[config.mk]
export PLATFORM = ihp-sg13g2
export DESIGN_NAME = avuart_fifo_bridge
export DESIGN_NICKNAME = d
export VERILOG_FILES = /design/src/rtl/avuart_fifo_bridge.sv
export SDC_FILE = /design/constraint.sdc
export NUM_CORES = 1
export LEC_CHECK = 0
export BUFFER_PORTS_ARGS = -buffer_cell sg13g2_buf_4
export CAP_MARGIN = 20
export CORE_ASPECT_RATIO = 1.4
export CORE_MARGIN = 20
export CORE_UTILIZATION = 40
export DETAILED_ROUTE_END_ITERATION = 16
export PLACE_DENSITY = 0.56
export SYNTH_ARGS = -nofsm -noshare
export SYNTH_HDL_FRONTEND = slang
export SYNTH_SLANG_ARGS = --single-unit
export TNS_END_PERCENT = 10
[constraint.sdc]
create_clock -name clk -period 1.6 [get_ports clk]
set_input_delay 0.32 -clock clk [delete_from_list [all_inputs] [get_ports clk]]
set_output_delay 0.32 -clock clk [all_outputs]
set_load 0.02 [all_outputs]
[src/rtl/avuart_fifo_bridge.sv]
// Avalon-MM slave with the JTAG-UART DATA/CONTROL register model, bridging the host
// bus to a host->tx byte FIFO and an rx->host byte FIFO with parametrised depths and IRQ thresholds.
module avuart_fifo_bridge #(
    parameter int WR_DEPTH  = 64,
    parameter int RD_DEPTH  = 64,
    parameter int WR_THRESH = 8,
    parameter int RD_THRESH = 8
) (
    input  logic        clk,
    input  logic        reset,
    input  logic        av_chipselect,
    input  logic        av_address,
    input  logic        av_read_n,
    input  logic        av_write_n,
    input  logic [31:0] av_writedata,
    output logic [31:0] av_readdata,
    output logic        av_waitrequest,
    output logic        irq,
    output logic [7:0]  tx_data,
    output logic        tx_valid,
    input  logic        tx_ready,
    input  logic [7:0]  rx_data,
    input  logic        rx_valid,
    output logic        rx_ready
);

    localparam int WA = $clog2(WR_DEPTH);
    localparam int WC = WA + 1;
    localparam int RA = $clog2(RD_DEPTH);
    localparam int RC = RA + 1;
    localparam logic [WC-1:0] WR_DEPTH_C  = WC'(WR_DEPTH);
    localparam logic [WC-1:0] WR_THRESH_C = WC'(WR_THRESH);
    localparam logic [RC-1:0] RD_DEPTH_C  = RC'(RD_DEPTH);
    localparam logic [RC-1:0] RD_THRESH_C = RC'(RD_THRESH);

    logic [7:0]    wr_mem_r [WR_DEPTH];
    logic [WA-1:0] wr_wptr_r, wr_rptr_r;
    logic [WC-1:0] wr_count_r, wr_count_nxt_s, wspace_s;
    logic [7:0]    rd_mem_r [RD_DEPTH];
    logic [RA-1:0] rd_wptr_r, rd_rptr_r;
    logic [RC-1:0] rd_count_r, rd_count_nxt_s;

    logic        ack_r, re_r, we_r, ac_r, irq_r;
    logic [31:0] readdata_r, snapshot_s;
    logic        request_s, first_s, accept_s, rd_op_s, wr_op_s, ctl_wr_s;
    logic        wr_full_s, wr_empty_s, rd_full_s, rd_empty_s, ri_s, wi_s;
    logic        wr_push_s, wr_pop_s, rd_push_s, rd_pop_s;
    logic        re_nxt_s, we_nxt_s, ac_nxt_s, irq_nxt_s;
    logic [7:0]  rd_head_s;
    logic        unused_s;

    assign request_s      = av_chipselect & (~av_read_n | ~av_write_n);
    assign first_s        = request_s & ~ack_r;
    assign accept_s       = request_s & ack_r;
    assign rd_op_s        = ~av_read_n;
    assign wr_op_s        = ~av_write_n & av_read_n;
    assign av_waitrequest = first_s;

    assign wr_full_s  = (wr_count_r == WR_DEPTH_C);
    assign wr_empty_s = (wr_count_r == {WC{1'b0}});
    assign rd_full_s  = (rd_count_r == RD_DEPTH_C);
    assign rd_empty_s = (rd_count_r == {RC{1'b0}});
    assign wspace_s   = WR_DEPTH_C - wr_count_r;
    assign ri_s       = (rd_count_r >= RD_THRESH_C);
    assign wi_s       = (wspace_s >= WR_THRESH_C);
    assign rd_head_s  = rd_empty_s ? 8'h00 : rd_mem_r[rd_rptr_r];

    assign tx_data  = wr_mem_r[wr_rptr_r];
    assign tx_valid = ~wr_empty_s;
    assign rx_ready = ~rd_full_s & ~reset;

    // A write arriving on a full FIFO is dropped even if the consumer pops this cycle.
    assign wr_push_s = accept_s & wr_op_s & ~av_address & ~wr_full_s;
    assign wr_pop_s  = tx_valid & tx_ready;
    assign rd_push_s = rx_valid & rx_ready;
    // The pop decision follows the RVALID bit captured in the first request cycle.
    assign rd_pop_s  = accept_s & rd_op_s & ~av_address & readdata_r[15];
    assign ctl_wr_s  = accept_s & wr_op_s & av_address;

    assign av_readdata = readdata_r;
    assign irq         = irq_r;
    assign unused_s    = ^{av_writedata[31:11], av_writedata[9:8]};

    // Register snapshot for a read, taken in the first request cycle.
    always_comb begin
        snapshot_s = 32'h0000_0000;
        if (av_address) begin
            snapshot_s = {16'(wspace_s), 5'd0, ac_r, wi_s, ri_s, 6'd0, we_r, re_r};
        end else begin
            snapshot_s = {16'(rd_count_r), ~rd_empty_s, 7'd0, rd_head_s};
        end
    end

    // Post-update occupancy, control bits and interrupt level.
    always_comb begin
        wr_count_nxt_s = wr_count_r;
        rd_count_nxt_s = rd_count_r;
        re_nxt_s       = re_r;
        we_nxt_s       = we_r;
        ac_nxt_s       = ac_r;
        case ({wr_push_s, wr_pop_s})
            2'b10:   wr_count_nxt_s = wr_count_r + WC'(1);
            2'b01:   wr_count_nxt_s = wr_count_r - WC'(1);
            default: wr_count_nxt_s = wr_count_r;
        endcase
        case ({rd_push_s, rd_pop_s})
            2'b10:   rd_count_nxt_s = rd_count_r + RC'(1);
            2'b01:   rd_count_nxt_s = rd_count_r - RC'(1);
            default: rd_count_nxt_s = rd_count_r;
        endcase
        if (ctl_wr_s) begin
            re_nxt_s = av_writedata[0];
            we_nxt_s = av_writedata[1];
        end else begin
            re_nxt_s = re_r;
            we_nxt_s = we_r;
        end
        if (wr_pop_s) begin
            ac_nxt_s = 1'b1;
        end else if (ctl_wr_s && av_writedata[10]) begin
            ac_nxt_s = 1'b0;
        end else begin
            ac_nxt_s = ac_r;
        end
        irq_nxt_s = (re_nxt_s & (rd_count_nxt_s >= RD_THRESH_C)) |
                    (we_nxt_s & ((WR_DEPTH_C - wr_count_nxt_s) >= WR_THRESH_C));
    end

    // Bus handshake, control state, FIFO pointers and counts.
    always_ff @(posedge clk) begin
        if (reset) begin
            ack_r      <= 1'b0;
            readdata_r <= 32'h0000_0000;
            re_r       <= 1'b0;
            we_r       <= 1'b0;
            ac_r       <= 1'b0;
            irq_r      <= 1'b0;
            wr_wptr_r  <= {WA{1'b0}};
            wr_rptr_r  <= {WA{1'b0}};
            wr_count_r <= {WC{1'b0}};
            rd_wptr_r  <= {RA{1'b0}};
            rd_rptr_r  <= {RA{1'b0}};
            rd_count_r <= {RC{1'b0}};
        end else begin
            ack_r <= first_s;
            if (first_s && rd_op_s) begin
                readdata_r <= snapshot_s;
            end
            re_r       <= re_nxt_s;
            we_r       <= we_nxt_s;
            ac_r       <= ac_nxt_s;
            irq_r      <= irq_nxt_s;
            wr_count_r <= wr_count_nxt_s;
            rd_count_r <= rd_count_nxt_s;
            if (wr_push_s) wr_wptr_r <= wr_wptr_r + WA'(1);
            if (wr_pop_s)  wr_rptr_r <= wr_rptr_r + WA'(1);
            if (rd_push_s) rd_wptr_r <= rd_wptr_r + RA'(1);
            if (rd_pop_s)  rd_rptr_r <= rd_rptr_r + RA'(1);
        end
    end

    // Byte storage; contents are don't-care until the pointers say otherwise.
    always_ff @(posedge clk) begin
        if (wr_push_s) wr_mem_r[wr_wptr_r] <= av_writedata[7:0];
        if (rd_push_s) rd_mem_r[rd_wptr_r] <= rx_data;
    end

endmodule
[ihp-sg13g2_excerpts/config.mk]
# Some lines of ihp-sg13g2/config.mk
# A value set with ?= is a default, which the design's own settings replace.
export DONT_USE_CELLS += \
sg13g2_lgcp_1 \
sg13g2_sighold \
sg13g2_slgcp_1 \
sg13g2_dfrbp_2
export CORE_MARGIN ?= 17.5
export PLACE_DENSITY ?= 0.65
export MIN_ROUTING_LAYER    ?= Metal2
export MAX_ROUTING_LAYER    ?= Metal5
[ihp-sg13g2_excerpts/tech.lef]
# Some lines of ihp-sg13g2/lef/sg13g2_tech.lef
LAYER Metal1
  TYPE ROUTING ;
  DIRECTION HORIZONTAL ;
  PITCH 0.42 ;
  WIDTH 0.16 ;
END Metal1
LAYER Metal2
  TYPE ROUTING ;
  DIRECTION VERTICAL ;
  PITCH 0.48 ;
  WIDTH 0.20 ;
END Metal2
LAYER Metal3
  TYPE ROUTING ;
  DIRECTION HORIZONTAL ;
  PITCH 0.42 ;
  WIDTH 0.20 ;
END Metal3
LAYER Metal4
  TYPE ROUTING ;
  DIRECTION VERTICAL ;
  PITCH 0.48 ;
  WIDTH 0.20 ;
END Metal4
LAYER Metal5
  TYPE ROUTING ;
  DIRECTION HORIZONTAL ;
  PITCH 0.42 ;
  WIDTH 0.20 ;
END Metal5
# Some lines of ihp-sg13g2/lef/sg13g2_stdcell.lef
SITE CoreSite
  CLASS CORE ;
  SIZE 0.48 BY 3.78 ;
END CoreSite
[ihp-sg13g2_excerpts/setRC.tcl]
# Some lines of ihp-sg13g2/setRC.tcl
# kohm/um and pF/um, for estimates until the routed wires are extracted.
set_layer_rc -layer Metal2 -resistance 2.53519E-03 -capacitance 1.69121E-04
set_layer_rc -layer Metal3 -resistance 1.54329E-03 -capacitance 1.82832E-04
set_layer_rc -layer Metal4 -resistance 6.31424E-04 -capacitance 1.66454E-04
set_layer_rc -layer Metal5 -resistance 6.84051E-04 -capacitance 8.57431E-05
set_wire_rc -signal -resistance 2.07259E-03 -capacitance 1.73072E-04
set_wire_rc -clock -resistance 2.48603E-03 -capacitance 1.44812E-04
[ihp-sg13g2_excerpts/cells.lib]
/* Parts of the Liberty data used for synthesis and timing (excerpt, values as in the source).
   Cells: for some kinds of gate, the type with the most instances after synthesis (run 1). It also
   covers part of the worst setup path after synthesis (run 1). Some of that path's arcs have their
   delay table, with only the index points near the path's slews and loads. Where several tables fit
   an arc's edges, the slowest sets its delay; tables that set no delay on this path are left out.
   Further tables are examples, with their first few index points only. Other cells, attributes and
   tables are omitted. */
/* ihp-sg13g2/lib/sg13g2_stdcell_typ_1p20V_25C.lib */
library (sg13g2_stdcell_typ_1p20V_25C) {
  delay_model : table_lookup;
  capacitive_load_unit (1,pf);
  leakage_power_unit : "1pW";
  time_unit : "1ns";
  voltage_unit : "1V";
  nom_temperature : 25;
  nom_voltage : 1.2;
  operating_conditions (sg13g2_stdcell_typ_1p20V_25C) {
    process : 1;
    temperature : 25;
    voltage : 1.2;
  }
  lu_table_template (TIMING_DELAY_7x7ds1) {
    variable_1 : input_net_transition;
    variable_2 : total_output_net_capacitance;
  }
  power_lut_template (passive_POWER_7x1ds1) {
    variable_1 : input_transition_time;
  }
  cell (sg13g2_buf_1) {
    area : 7.2576;
    cell_leakage_power : 110.317;
    pin (X) {
      direction : "output";
      function : "A";
      timing () {
        related_pin : "A";
        timing_sense : positive_unate;
        timing_type : combinational;
        cell_rise (TIMING_DELAY_7x7ds1) {
          index_1 ("0.0186, 0.0966, 0.174");
          index_2 ("0.001, 0.0234");
          values ( \
            "0.0497009, 0.115315", \
            "0.0829743, 0.149228", \
            "0.103788, 0.170779" \
          );
        }
      }
    }
    pin (A) {
      direction : "input";
      capacitance : 0.00226339;
    }
  }
  cell (sg13g2_buf_2) {
    area : 9.072;
    pin (X) {
      direction : "output";
      function : "A";
      timing () {
        related_pin : "A";
        timing_sense : positive_unate;
        timing_type : combinational;
        cell_rise (TIMING_DELAY_7x7ds1) {
          index_1 ("0.0186, 0.0966, 0.174, 0.3294");
          index_2 ("0.0468, 0.078, 0.1296");
          values ( \
            "0.126202, 0.169967, 0.241918", \
            "0.164723, 0.20844, 0.280341", \
            "0.190429, 0.234213, 0.306203", \
            "0.229717, 0.272788, 0.344359" \
          );
        }
      }
    }
    pin (A) {
      direction : "input";
      capacitance : 0.00261926;
    }
  }
  cell (sg13g2_dfrbpq_1) {
    area : 48.9888;
    cell_leakage_power : 510.516;
    pin (Q) {
      direction : "output";
      function : "IQ";
      timing () {
        related_pin : "CLK";
        timing_sense : non_unate;
        timing_type : rising_edge;
        cell_rise (TIMING_DELAY_7x7ds1) {
          index_1 ("0.0186, 0.0966, 0.174");
          index_2 ("0.001, 0.0234");
          values ( \
            "0.156312, 0.221556", \
            "0.193883, 0.259702", \
            "0.219552, 0.28525" \
          );
        }
      }
    }
    pin (CLK) {
      direction : "input";
      capacitance : 0.00276968;
      internal_power () {
        rise_power (passive_POWER_7x1ds1) {
          index_1 ("0.0186, 0.0966, 0.174");
          values ( \
            "0.0110468, 0.0106605, 0.0106869" \
          );
        }
      }
    }
    pin (D) {
      direction : "input";
      capacitance : 0.00141962;
    }
    pin (RESET_B) {
      direction : "input";
      capacitance : 0.00508666;
    }
    ff (IQ,IQN) {
      clear : "RESET_B'";
      clocked_on : "CLK";
      next_state : "D";
    }
  }
  cell (sg13g2_mux2_1) {
    area : 18.144;
    cell_leakage_power : 246.339;
    pin (X) {
      direction : "output";
      function : "(!S*A0)+(S*A1)";
    }
    pin (A0) {
      direction : "input";
      capacitance : 0.00278055;
    }
    pin (A1) {
      direction : "input";
      capacitance : 0.00288461;
    }
    pin (S) {
      direction : "input";
      capacitance : 0.00505031;
    }
  }
  cell (sg13g2_mux4_1) {
    area : 38.1024;
    pin (X) {
      direction : "output";
      function : "(A0*(!S0*!S1))+(A1*(S0*!S1))+(A2*(!S0*S1))+(A3*(S0*S1))";
      timing () {
        related_pin : "S0";
        timing_sense : negative_unate;
        timing_type : combinational;
        when : "(A2 * !A3 * S1)";
        cell_fall (TIMING_DELAY_7x7ds1) {
          index_1 ("0.174, 0.3294");
          index_2 ("0.001, 0.0234");
          values ( \
            "0.259685, 0.3404", \
            "0.296848, 0.377372" \
          );
        }
      }
    }
    pin (A0) {
      direction : "input";
      capacitance : 0.0027824;
    }
    pin (A1) {
      direction : "input";
      capacitance : 0.00275974;
    }
    pin (A2) {
      direction : "input";
      capacitance : 0.00278105;
    }
    pin (A3) {
      direction : "input";
      capacitance : 0.00284281;
    }
    pin (S0) {
      direction : "input";
      capacitance : 0.00824878;
    }
    pin (S1) {
      direction : "input";
      capacitance : 0.00501805;
    }
  }
  cell (sg13g2_nand2_1) {
    area : 7.2576;
    cell_leakage_power : 81.2456;
    pin (Y) {
      direction : "output";
      function : "!(A*B)";
    }
    pin (A) {
      direction : "input";
      capacitance : 0.00288593;
    }
    pin (B) {
      direction : "input";
      capacitance : 0.00297812;
    }
  }
  cell (sg13g2_nor2_1) {
    area : 7.2576;
    cell_leakage_power : 82.9235;
    pin (Y) {
      direction : "output";
      function : "!(A+B)";
    }
    pin (A) {
      direction : "input";
      capacitance : 0.00304068;
    }
    pin (B) {
      direction : "input";
      capacitance : 0.00291906;
    }
  }
}
* Yosys cells after proc, flatten, opt, wreduce, memory -nomap -nowiden
Memories as Yosys holds them, arrays and structs flattened. A register that Yosys moved wholly into a read port is not among the register bits.
Cells that the tools add are included.
** Cells by class
- Add/sub/neg operators :: 10
- $mul :: 0
- Div/mod/pow operators :: 0
- Magnitude comparators :: 4
- Equality and inequality tests :: 6
- Shift-type cells :: 0
- Multiplexer cells :: 16
- Bitwise gates (word level) :: 27
- Reduce and logical (&&, ||, !) cells :: 5
** Operators with widths (count)
- 7-bit by 4-bit greater-or-equal comparator with 1-bit output, second input constant :: 4
- 7-bit case mux with 2 select lines :: 2
- 6-bit by 1-bit adder with 6-bit output, second input constant :: 4
- 6-bit two-way mux :: 4
- 23-bit two-way mux :: 1
- 1-bit bitwise AND :: 16
- 7-bit by 1-bit adder with 7-bit output, second input constant :: 2
- 7-bit == test, second input constant :: 2
- 7-bit logical NOT :: 2
- 7-bit by 1-bit subtractor with 7-bit output, second input constant :: 2
- 7-bit subtractor, first input constant :: 2
- 1-bit inverter :: 9
- 1-bit two-way mux :: 8
- 8-bit two-way mux :: 1
- 2-bit by 1-bit == test with 1-bit output, second input constant :: 2
- 2-bit == test, second input constant :: 2
- 1-bit logical AND :: 2
- 1-bit bitwise OR :: 2
- 2-bit nonzero test :: 1
** Storage, ports and cells
- Register bits after elaboration :: 75
- Bits in latches :: 0
- Bits in writable memories :: 1024
- Memory bits (read-only) :: 0
- Output and inout bits :: 44
- Word-level logic and storage cells :: 82
- Memories kept :: 2
** Memories
- rd_mem_r :: depth 64, width 8, rd ports 1, clocked after memory_dff 1, wr ports 1, RTL line 39 : logic [7:0] rd_mem_r [RD_DEPTH];
- wr_mem_r :: depth 64, width 8, rd ports 1, clocked after memory_dff 1, wr ports 1, RTL line 36 : logic [7:0] wr_mem_r [WR_DEPTH];

* Logic depth before layout (Yosys ltp)
Gate-level depths: netlist (run 1).
- Depth in word-level cells :: 13
- Gate-level depth with buffers :: 14
- Depth with buffers taken out :: 8

* Worst setup path after synthesis (run 1)
No wires, ideal clock.
- Path type :: flip-flop to output port
- Start :: register with a tool-made name
- End :: output port tx_data[0]
- Arrival time :: 1.386 ns
- Required time :: 1.280 ns
- Path slack :: -0.106 ns
- Cell stages (with the launch flop) :: 7
- Path buffers :: 3
- Cell sequence :: dfrbpq_1 > buf_1 > buf_2 > buf_2 > mux4_1 > mux4_1 > mux4_1
** RTL lines
- end: declaration :: RTL line 19 : output logic [7:0] tx_data,

* Use of the excerpt's cells after synthesis (run 1)
** Instances and area
- dfrbpq_1 :: count 1098, area 53789.7 µm²
- mux2_1 :: count 1035, area 18779.0 µm²
- mux4_1 :: count 326, area 12421.4 µm²
- buf_1 :: count 206, area 1495.1 µm²
- nor2_1 :: count 159, area 1154.0 µm²
- buf_2 :: count 86, area 780.2 µm²
- nand2_1 :: count 75, area 544.3 µm²
- other types (33) :: count 417, area 5276.1 µm²
- all cells :: count 3402, area 94239.8 µm²

* Cell delays on the worst setup path before layout (run 1)
No wires, ideal clock.
** Start of the path
- Path type :: flip-flop to output port
- Launch clock arrival :: 0.0000 ns
** Arc by arc
- dfrbpq_1 :: arc CLK to Q, edge in and out rise to rise, input slew 0.0000 ns, output load 0.0023 pF, arc delay 0.1511 ns
- buf_1 :: arc A to X, edge in and out rise to rise, input slew 0.0221 ns, output load 0.0118 pF, arc delay 0.0830 ns
- buf_2 :: arc A to X, edge in and out rise to rise, input slew 0.0579 ns, output load 0.0840 pF, arc delay 0.1977 ns
- buf_2 :: arc A to X, edge in and out rise to rise, input slew 0.1792 ns, output load 0.0983 pF, arc delay 0.2638 ns
- mux4_1 :: arc S0 to X, edge in and out rise to fall, input slew 0.2087 ns, output load 0.0027 pF, arc delay 0.2742 ns
- mux4_1 :: arc A1 to X, edge in and out fall to fall, input slew 0.0404 ns, output load 0.0027 pF, arc delay 0.1764 ns
- mux4_1 :: arc A1 to X, edge in and out fall to fall, input slew 0.0457 ns, output load 0.0200 pF, arc delay 0.2399 ns
** At the end point
- Arrival time :: 1.3861 ns
- Required time :: 1.2800 ns
- Path slack :: -0.1061 ns

==> results of run 1 <==
==> worst register-to-register path, stage delays in order (launching register included) <==
cell and delay (ps):
dfrbpq_2 190, or4_1 240, nor3_2 160, a21oi_2 100, buf_8 110, mux2_2 150, xnor2_1 190, and3_1 180
a21oi_2 50, a21o_1 120
==> power groups by stage <==
stage / registers (mW) / clock network, mW / logic, mW
finish: 37.7 / 26.7 / 3.57
global route: 37.7 / 28.0 / 3.85
CTS: 37.7 / 27.0 / 3.48
detailed placement: 38.0 / 0 / 3.47
global placement: 38.0 / 0 / 3.47
floorplan: 38.0 / 0 / 2.30
==> flip-flops by register name (all words and copies together) (netlist names), 6 cells and up, named ones only <==
signal and flops:
rd_rptr_r 6, wr_count_r 7, av_readdata 19, wr_rptr_r 6
rd_mem_r 512, rd_wptr_r 6, rd_count_r 7, wr_mem_r 512
wr_wptr_r 6
==> routing by layer <==
metal	part of all wire [%]	wire length (µm)	track usage, %
Metal2	60	111000	23.1
Metal3	39	71900	12.2
Metal4	1.4	2550	0.150
Metal5	0.0032	6	0
==> repair_timing <==
item,in CTS,in global routing
gates resized for setup,17,130
pin swaps,3,39
hold buffers,0,0
setup endpoints to repair,59,815
setup buffers,4,27
==> layout make-up <==
cell class	instances	share of cell area, %
flip-flops and latches	1098	45.8
multi-input cells	1854	30.6
clock buffers	198	7.65
inverters	21	0.100
tie cells	1111	6.87
repair buffers	725	8.92
==> worst min-delay path by stage <==
stage	start	endpoint	slack, ps	cells past startpoint
floorplan	ac_r	av_readdata[10]	280	2
finish	av_writedata[7]	wr_mem_r[39][7]	130	2
global route	av_writedata[4]	wr_mem_r[1][4]	20	2
global placement	av_readdata[17]	av_readdata[17]	290	2
detailed placement	av_readdata[2]	av_readdata[2]	290	2
CTS	av_writedata[10]	ac_r	30	4
==> logic make-up after synthesis <==
| kind of cell | after synthesis | share of synthesized area [%] |
|---|---|---|
| muxes | 1362 | 33.1 |
| DFF | 1098 | 57.1 |
| buffers and inverters | 448 | 5.04 |
| and+or+nand+nor | 376 | 3.36 |
| AOI/OAI and AO/OA | 85 | 0.909 |
| xor gates and xnor gates | 31 | 0.477 |
| other | 2 | 0.0154 |
==> synth_stat cells (8+ instances only) <==
master	n	share of area, %
a21o_1	8	0.11
a21oi_1	35	0.34
and2_1	20	0.19
buf_1	206	1.6
buf_2	86	0.83
buf_4	106	1.6
buf_8	23	0.58
dfrbpq_1	1098	57
inv_1	19	0.11
mux2_1	1035	20
mux4_1	326	13
nand2_1	75	0.58
nand2b_1	17	0.16
nand3_1	34	0.33
nand4_1	10	0.12
nor2_1	159	1.2
nor2b_1	9	0.087
nor3_1	11	0.11
o21ai_1	29	0.28
or2_1	10	0.096
xnor2_1	20	0.31
xor2_1	11	0.17
==> through the flow <==
stage / setup TNS, ps / setup WS (ps)
after global placement: -64110 / -186
after CTS: -5630 / -669
after global routing: -16850 / -724
final: -4290 / -561
after floorplan: -947 / -13.7
after detailed placement: -67370 / -191
==> flow_metrics.py, run 1 <==
metrics = {
    "status": {
        "status": "finished with violations",
        "violations": "fanout limit, setup timing",
    },
    "global_route": {
        "grt_pass1_vias": 32400,
        "grt_overflow": 0,
        "grt_first_pass_wirelength_um": 268000,
        "grt_max_degree": 17,
        "track_usage_pct": 8.59,
        "antenna_found_initial": 0,
    },
    "synth": {
        "ys_seq_area_share_pct": 57.1,
        "synthesis.area_um2": 94200,
        "synthDistinctLibCells": 40,
        "avgSynthCellArea_um2": 27.7,
        "synth-seq-cells": 1098,
        "synth_warnings": 1,
        "synthCells": 3402,
        "yosys_most_used_dff": "dfrbpq_1",
    },
    "critical_path": {
        "cp_max_fo": 7,
        "endpoint": "tx_data[0]",
        "rrSetupSlack_ps": -20,
        "r2r-start": "wr_count_r[0]",
        "cp.buffers_inverters": 5,
        "worstSetupPathType": "flip-flop to output port",
        "r2r_cells": 9,
        "crit_path_end_kind": "output port",
        "reg2reg_to": "irq",
        "crit_arrival_ps": 1840,
        "cp_common_cell": "mux4_1",
        "cpPeakStageDelay_ps": 260,
        "critPathRequiredTime_ps": 1280,
        "crit_cells": 8,
        "crit_family": "multiplexers",
        "path_cells": "buf_8 -> buf_1 -> buf_8 -> buf_1 -> mux4_1 -> mux4_1 -> mux4_1 -> buf_4",
        "slowest_stage": "mux4_1",
        "startpoint_type": "flip-flop",
    },
    "clock_tree": {
        "clk_latency_ps": 430,
        "root_buffer": "buf_16",
        "cts.sink_count": 1098,
        "htreeDepth": 5,
        "clkTransAtPathRegs_ps": 20,
        "cts_tree": "done",
        "cts.path.max_buffers": 4,
        "cts-buffers-inserted": 187,
    },
    "finish": {
        "layout_common_cells": "tiehi, dfrbpq_1, mux2_1",
        "regArea_um2": 53800,
        "multi_input_area_um2": 36000,
        "drive_gt1_share_pct": 14.4,
        "syn_to_final_growth_pct": 24.6,
        "final_common_cell": "tiehi",
        "fin_cells": 5007,
        "antennaDiodeCount": 0,
        "num-fill-cells": 12200,
        "fin_nets": 5046,
        "fin_util_pct": 50.2,
        "final_cell_area_um2": 117000,
    },
    "power_and_ir_drop": {
        "p_leak_nw": 8190,
        "power_frac_clock_pct": 39.2,
        "switchingPower_mw": 10.5,
        "fin_total_pwr_mw": 68.0,
        "powerDensity_nw_per_um2": 579,
        "p_sw_share_pct": 15.4,
        "peakVddDrop_uv": 11800,
        "internal_power_mw": 57.5,
        "p_seq_share_pct": 55.5,
        "combPwrFrac_pct": 5.3,
    },
    "sta": {
        "setup_violations": 9,
        "max_slew.worst_pin.slew_ps": 399,
        "maxSlewViolCount": 0,
        "finalWorstSetupSlack_ps": -561,
        "fin_skew_ps": 17.3,
        "rsz0062_at_grt": "yes",
        "slew_headroom_pct": 84.1,
        "fanout_violations": 1,
        "fmax_mhz": 463,
        "hold_violations": 0,
        "fin_crit_sh_pct": 135,
        "min_period_ps": 2160,
        "holdWs_ps": 135,
    },
    "place": {
        "place_inst": 4778,
        "io_buffers": 55,
        "postPlaceCellArea_um2": 107000,
        "place_congestion": 0.464,
        "dp_hpwl_um": 138000,
    },
    "flow_run": {
        "max_cap_violations": 0,
    },
    "drt": {
        "drtPass1Iterations": 4,
        "viasPerCell": 5.94,
        "drcViolationCount": 0,
        "drtAntennaViolNets": 0,
        "wl_per_cell_um": 37.0,
        "drt_iter0_markers": 1263,
        "via_count": 29700,
        "routed_wl_um": 185000,
    },
    "floorplanning": {
        "die_w_um": 450,
        "num_rows": 151,
        "coreArea_um2": 234000,
        "start_util_pct": 40.3,
        "n_tap_cell": 0,
        "top_level_ports": 92,
        "die_area_um2": 277000,
        "die_h_um": 614,
    },
    "hold_path": {
        "min_path_type": "input port to flip-flop",
    },
}
Note: power is estimated with default switching activity, not from simulation.
==> run 2, diff against run 1 <==
- ABC_AREA: default -> 0
- BUFFER_PORTS_ARGS: -buffer_cell sg13g2_buf_4 -> -buffer_cell sg13g2_buf_1
- CTS_BUF_LIST: default -> sg13g2_buf_2
==> flow_metrics.py, run 2 (synthesis results as in run 1) <==
metrics = {
    "sta": {
        "fin_skew_ps": 51.3,
        "fanout_violations": 1,
        "hold_violations": 0,
        "slew_headroom_pct": 79.3,
        "fin_crit_sh_pct": 161,
        "max_slew.worst_pin.slew_ps": 520,
        "setup_violations": 12,
        "rsz0062_at_grt": "yes",
        "finalWorstSetupSlack_ps": -968,
        "holdWs_ps": 226,
        "maxSlewViolCount": 0,
        "min_period_ps": 2570,
        "fmax_mhz": 389,
    },
    "floorplanning": {
        "num_rows": 151,
        "coreArea_um2": 234000,
        "n_tap_cell": 0,
        "die_w_um": 450,
        "die_h_um": 614,
        "die_area_um2": 277000,
        "top_level_ports": 92,
        "start_util_pct": 40.3,
    },
    "critical_path": {
        "critPathRequiredTime_ps": 1280,
        "startpoint_type": "flip-flop",
        "r2r_cells": 10,
        "worstSetupPathType": "flip-flop to output port",
        "rrSetupSlack_ps": -10,
        "crit_path_end_kind": "output port",
        "cp_max_fo": 8,
        "reg2reg_to": "irq",
        "r2r-start": "wr_count_r[3]",
        "crit_arrival_ps": 2250,
    },
    "drt": {
        "drtAntennaViolNets": 0,
        "via_count": 30700,
        "routed_wl_um": 189000,
        "drtPass1Iterations": 5,
        "drt_iter0_markers": 1412,
        "viasPerCell": 5.74,
        "wl_per_cell_um": 35.3,
        "drcViolationCount": 0,
    },
    "global_route": {
        "grt_first_pass_wirelength_um": 271000,
        "grt_overflow": 0,
        "grt_pass1_vias": 33200,
        "track_usage_pct": 8.68,
        "antenna_found_initial": 3,
        "grt_max_degree": 17,
    },
    "finish": {
        "fin_cells": 5357,
        "layout_common_cells": "tiehi, dfrbpq_1, mux2_1",
        "syn_to_final_growth_pct": 21.0,
        "num-fill-cells": 12700,
        "fin_nets": 5276,
        "drive_gt1_share_pct": 17.5,
        "final_common_cell": "tiehi",
        "regArea_um2": 53800,
        "multi_input_area_um2": 36100,
    },
    "power_and_ir_drop": {
        "powerDensity_nw_per_um2": 460,
        "peakVddDrop_uv": 6260,
        "p_leak_nw": 8210,
    },
    "place": {
        "pre_cts_ws_ps": -222,
        "dp_hpwl_um": 139000,
        "place_congestion": 0.461,
        "io_buffers": 55,
        "place_inst": 4796,
    },
    "clock_tree": {
        "cts_tree": "done",
        "cts-buffers-inserted": 337,
        "clkTransAtPathRegs_ps": 50,
        "cts.sink_count": 1098,
        "htreeDepth": 6,
        "root_buffer": "buf_2",
        "cts.path.max_buffers": 4,
        "clk_latency_ps": 830,
    },
    "flow_run": {
        "max_cap_violations": 0,
    },
    "hold_path": {
        "min_path_type": "input port to flip-flop",
        "min_from": "reset",
        "min_to": "rd_count_r[1]",
        "whs_path_depth": 5,
    },
    "status": {
        "violations": "fanout limit, setup timing",
        "status": "finished with violations",
    },
}
## run 2: changes by cell type in the layout (fill, tap and decap cells not counted), sizes merged
| cell | delta |
|---|---|
| dlygate4sd3 | +35 |
| antennanp | +2 |
| buf | +184 |
| inv | +129 |
## run 2: metal layers
layer / wire [µm] / track usage, % / part of all wire (%) / vias to the layer above
Metal5: 76 / 0 / 0.040 / -
Metal4: 2660 / 0.0344 / 1.4 / 12
Metal3: 73700 / 12.5 / 39 / 318
Metal2: 113000 / 23.2 / 60 / 14200
Metal1: - / - / - / 16200
## run 2: power breakdown
| part | switching, mW | internal, mW |
|---|---|---|
| clock | 7.08 | 4.41 |
| sequential | 0.117 | 37.3 |
| combinational | 1.72 | 1.87 |
| total | 8.92 | 43.6 |
## run 2: metrics by stage
step | utilization (%) | setup TNS [ps] | total power [mW] | instance area (µm²)
2_1_floorplan | - | -947 | 40.3 | 102000
3_3_place_gp | 45.8 | -77830 | 41.4 | 107000
3_5_place_dp | 45.8 | -79210 | 41.4 | 107000
4_1_cts | 47.8 | -9770 | 52.4 | 112000
5_1_grt | 48.7 | -39180 | 54.1 | 114000
6_report | 48.7 | -8110 | 52.5 | 114000
## run 2: critical path, cell delays in order (launching register included)
cell,delay [ps]
dfrbpq_2,230
buf_8,100
buf_16,80
buf_8,110
mux4_1,290
mux4_1,290
mux4_1,250
buf_8,100
## run 2: what timing repair did
| action | 4_1_cts | 5_1_grt |
|---|---|---|
| setup buffers | 2 | 56 |
| resized for setup | 62 | 244 |
| pin swaps | 2 | 57 |
| endpoints found under the hold margin | 410 | 6 |
| hold buffers | 32 | 3 |
| setup endpoints to repair | 40 | 708 |
## run 2: worst max path at each step
stage	end	slack [ps]	depth (start not counted)
2_1_floorplan	wr_mem_r[31][0]	-10	12
3_3_place_gp	tx_data[6]	-220	6
3_5_place_dp	tx_data[6]	-220	6
4_1_cts	tx_data[6]	-1080	6
5_1_grt	tx_data[6]	-1250	7
6_report	tx_data[4]	-970	7
## run 2: area by class of cell
cell class	count	share of cell area, %
flip-flops and latches	1098	47.2
multi-input cells	1854	31.6
clock buffers	337	2.68
inverters	21	0.103
diodes	2	0.00955
clock inverters	129	0.624
repair buffers	805	10.7
tie cells	1111	7.07
==> run 3, diff against run 2 <==
- HOLD_SLACK_MARGIN: default -> 0.1
- RECOVER_POWER: default -> 25
==> flow_metrics.py, run 3 (synthesis results as in run 1) <==
metrics = {
    "sta": {
        "fmax_mhz": 389,
        "rsz0062_at_grt": "yes",
        "min_period_ps": 2570,
        "fin_skew_ps": 43.6,
        "slew_headroom_pct": 80.6,
        "maxSlewViolCount": 0,
        "setup_violations": 491,
        "fanout_violations": 1,
        "finalWorstSetupSlack_ps": -970,
        "finalSetupTns_ps": -29830,
        "hold_violations": 0,
        "max_slew.worst_pin.slew_ps": 487,
        "fin_crit_sh_pct": 161,
    },
    "clock_tree": {
        "cts_tree": "done",
        "root_buffer": "buf_2",
        "htreeDepth": 6,
        "clkTransAtPathRegs_ps": 50,
        "cts-buffers-inserted": 337,
        "cts.sink_count": 1098,
        "cts.path.max_buffers": 4,
        "clk_latency_ps": 830,
    },
    "drt": {
        "drt-metal2-wl_um": 113000,
        "dr_wl_metal4_um": 2340,
        "routed_wl_um": 189000,
        "drtAntennaViolNets": 0,
        "dr_wl_metal3_um": 73800,
        "wl_per_cell_um": 35.3,
        "via_count": 30700,
        "drt_iter0_markers": 1434,
        "highest_layer": "Metal5",
        "drcViolationCount": 0,
        "drtPass1Iterations": 5,
        "viasPerCell": 5.73,
    },
    "hold_path": {
        "min_path_type": "input port to flip-flop",
        "min_to": "rd_mem_r[30][0]",
        "whs_path_depth": 4,
        "min_from": "rx_data[0]",
    },
    "floorplanning": {
        "n_tap_cell": 0,
        "top_level_ports": 92,
        "coreArea_um2": 234000,
        "start_util_pct": 40.3,
        "die_area_um2": 277000,
        "die_h_um": 614,
        "die_w_um": 450,
        "num_rows": 151,
    },
    "critical_path": {
        "reg2reg_to": "rd_mem_r[31][7]",
        "rrSetupSlack_ps": -140,
        "crit_arrival_ps": 2250,
        "critPathRequiredTime_ps": 1280,
        "crit_path_end_kind": "output port",
        "startpoint_type": "flip-flop",
        "worstSetupPathType": "flip-flop to output port",
        "r2r_cells": 11,
        "cp_max_fo": 8,
        "r2r-start": "rd_count_r[4]",
    },
    "finish": {
        "drive_gt1_share_pct": 17.1,
        "layout_common_cells": "tiehi, dfrbpq_1, mux2_1",
        "regArea_um2": 53800,
        "fin_util_pct": 48.7,
        "final_common_cell": "tiehi",
        "num-fill-cells": 12800,
        "final_cell_area_um2": 114000,
        "syn_to_final_growth_pct": 20.9,
        "fin_nets": 5282,
        "fin_cells": 5362,
        "multi_input_area_um2": 36000,
    },
    "status": {
        "violations": "fanout limit, setup timing",
        "status": "finished with violations",
    },
    "place": {
        "io_buffers": 55,
        "postPlaceCellArea_um2": 107000,
        "place_congestion": 0.461,
        "dp_hpwl_um": 139000,
        "place_inst": 4796,
        "pre_cts_ws_ps": -222,
    },
    "power_and_ir_drop": {
        "powerDensity_nw_per_um2": 461,
        "peakVddDrop_uv": 6210,
        "p_leak_nw": 8210,
    },
    "flow_run": {
        "max_cap_violations": 0,
    },
    "global_route": {
        "grt_max_degree": 17,
        "antenna_found_initial": 3,
        "grt_pass1_vias": 33300,
        "grt_overflow": 0,
        "track_usage_pct": 8.68,
        "grt_first_pass_wirelength_um": 271000,
    },
}
[run 3: cell types whose count changed in the layout (fill, tap and decap cells not counted), sizes merged]
| cell | change |
|---|---|
| antennanp | -1 |
| buf | -1 |
| dlygate4sd3 | +7 |
[run 3: how the worst max path moves through the flow]
stage                           from              end
after global routing       flip-flop       tx_data[6]
after CTS                  flip-flop       tx_data[6]
after detailed placement   flip-flop       tx_data[6]
final                      flip-flop       tx_data[2]
after global placement     flip-flop       tx_data[6]
after floorplan           av_address  wr_mem_r[31][0]
[run 3: layer usage]
metal,up-vias,global-route usage (%)
Metal3,288,12.5
Metal4,10,0.0344
Metal5,-,0
Metal2,14300,23.2
Metal1,16200,-
[run 3: repair_timing]
item	4_1_cts	5_1_grt
hold buffers	32	11
setup buffers	2	55
pin swaps	2	57
hold endpoints to repair	806	32
resized for setup	62	245
endpoints found under the setup margin	40	710
[run 3: cell type report]
cell class | count | area share, %
tie | 1111 | 7.08
timing repair buffer | 811 | 10.6
clock inverter | 129 | 0.624
sequential | 1098 | 47.3
multi-input combinational | 1854 | 31.6
inverter | 21 | 0.104
clock buffer | 337 | 2.68
antenna | 1 | 0.00478
[run 3: worst max-delay path, cell delays in order (launching register included)]
cell      delay (ps)
dfrbpq_2         230
buf_8            100
buf_16            80
buf_8            110
mux4_1           290
mux4_1           300
mux4_1           230
buf_2            110
[run 3: per-stage QoR]
step / hold WS [ps] / power, mW
after global routing: 106 / 54.1
final: 254 / 52.5
after CTS: 102 / 52.4
after floorplan: 283 / 40.3
after detailed placement: 287 / 41.4
after global placement: 283 / 41.4
[run 3: report_power, final]
group | switching (mW) | total [mW] | internal (mW)
combinational | 1.71 | 3.57 | 1.86
sequential | 0.116 | 37.4 | 37.3
clock | 7.09 | 11.5 | 4.41
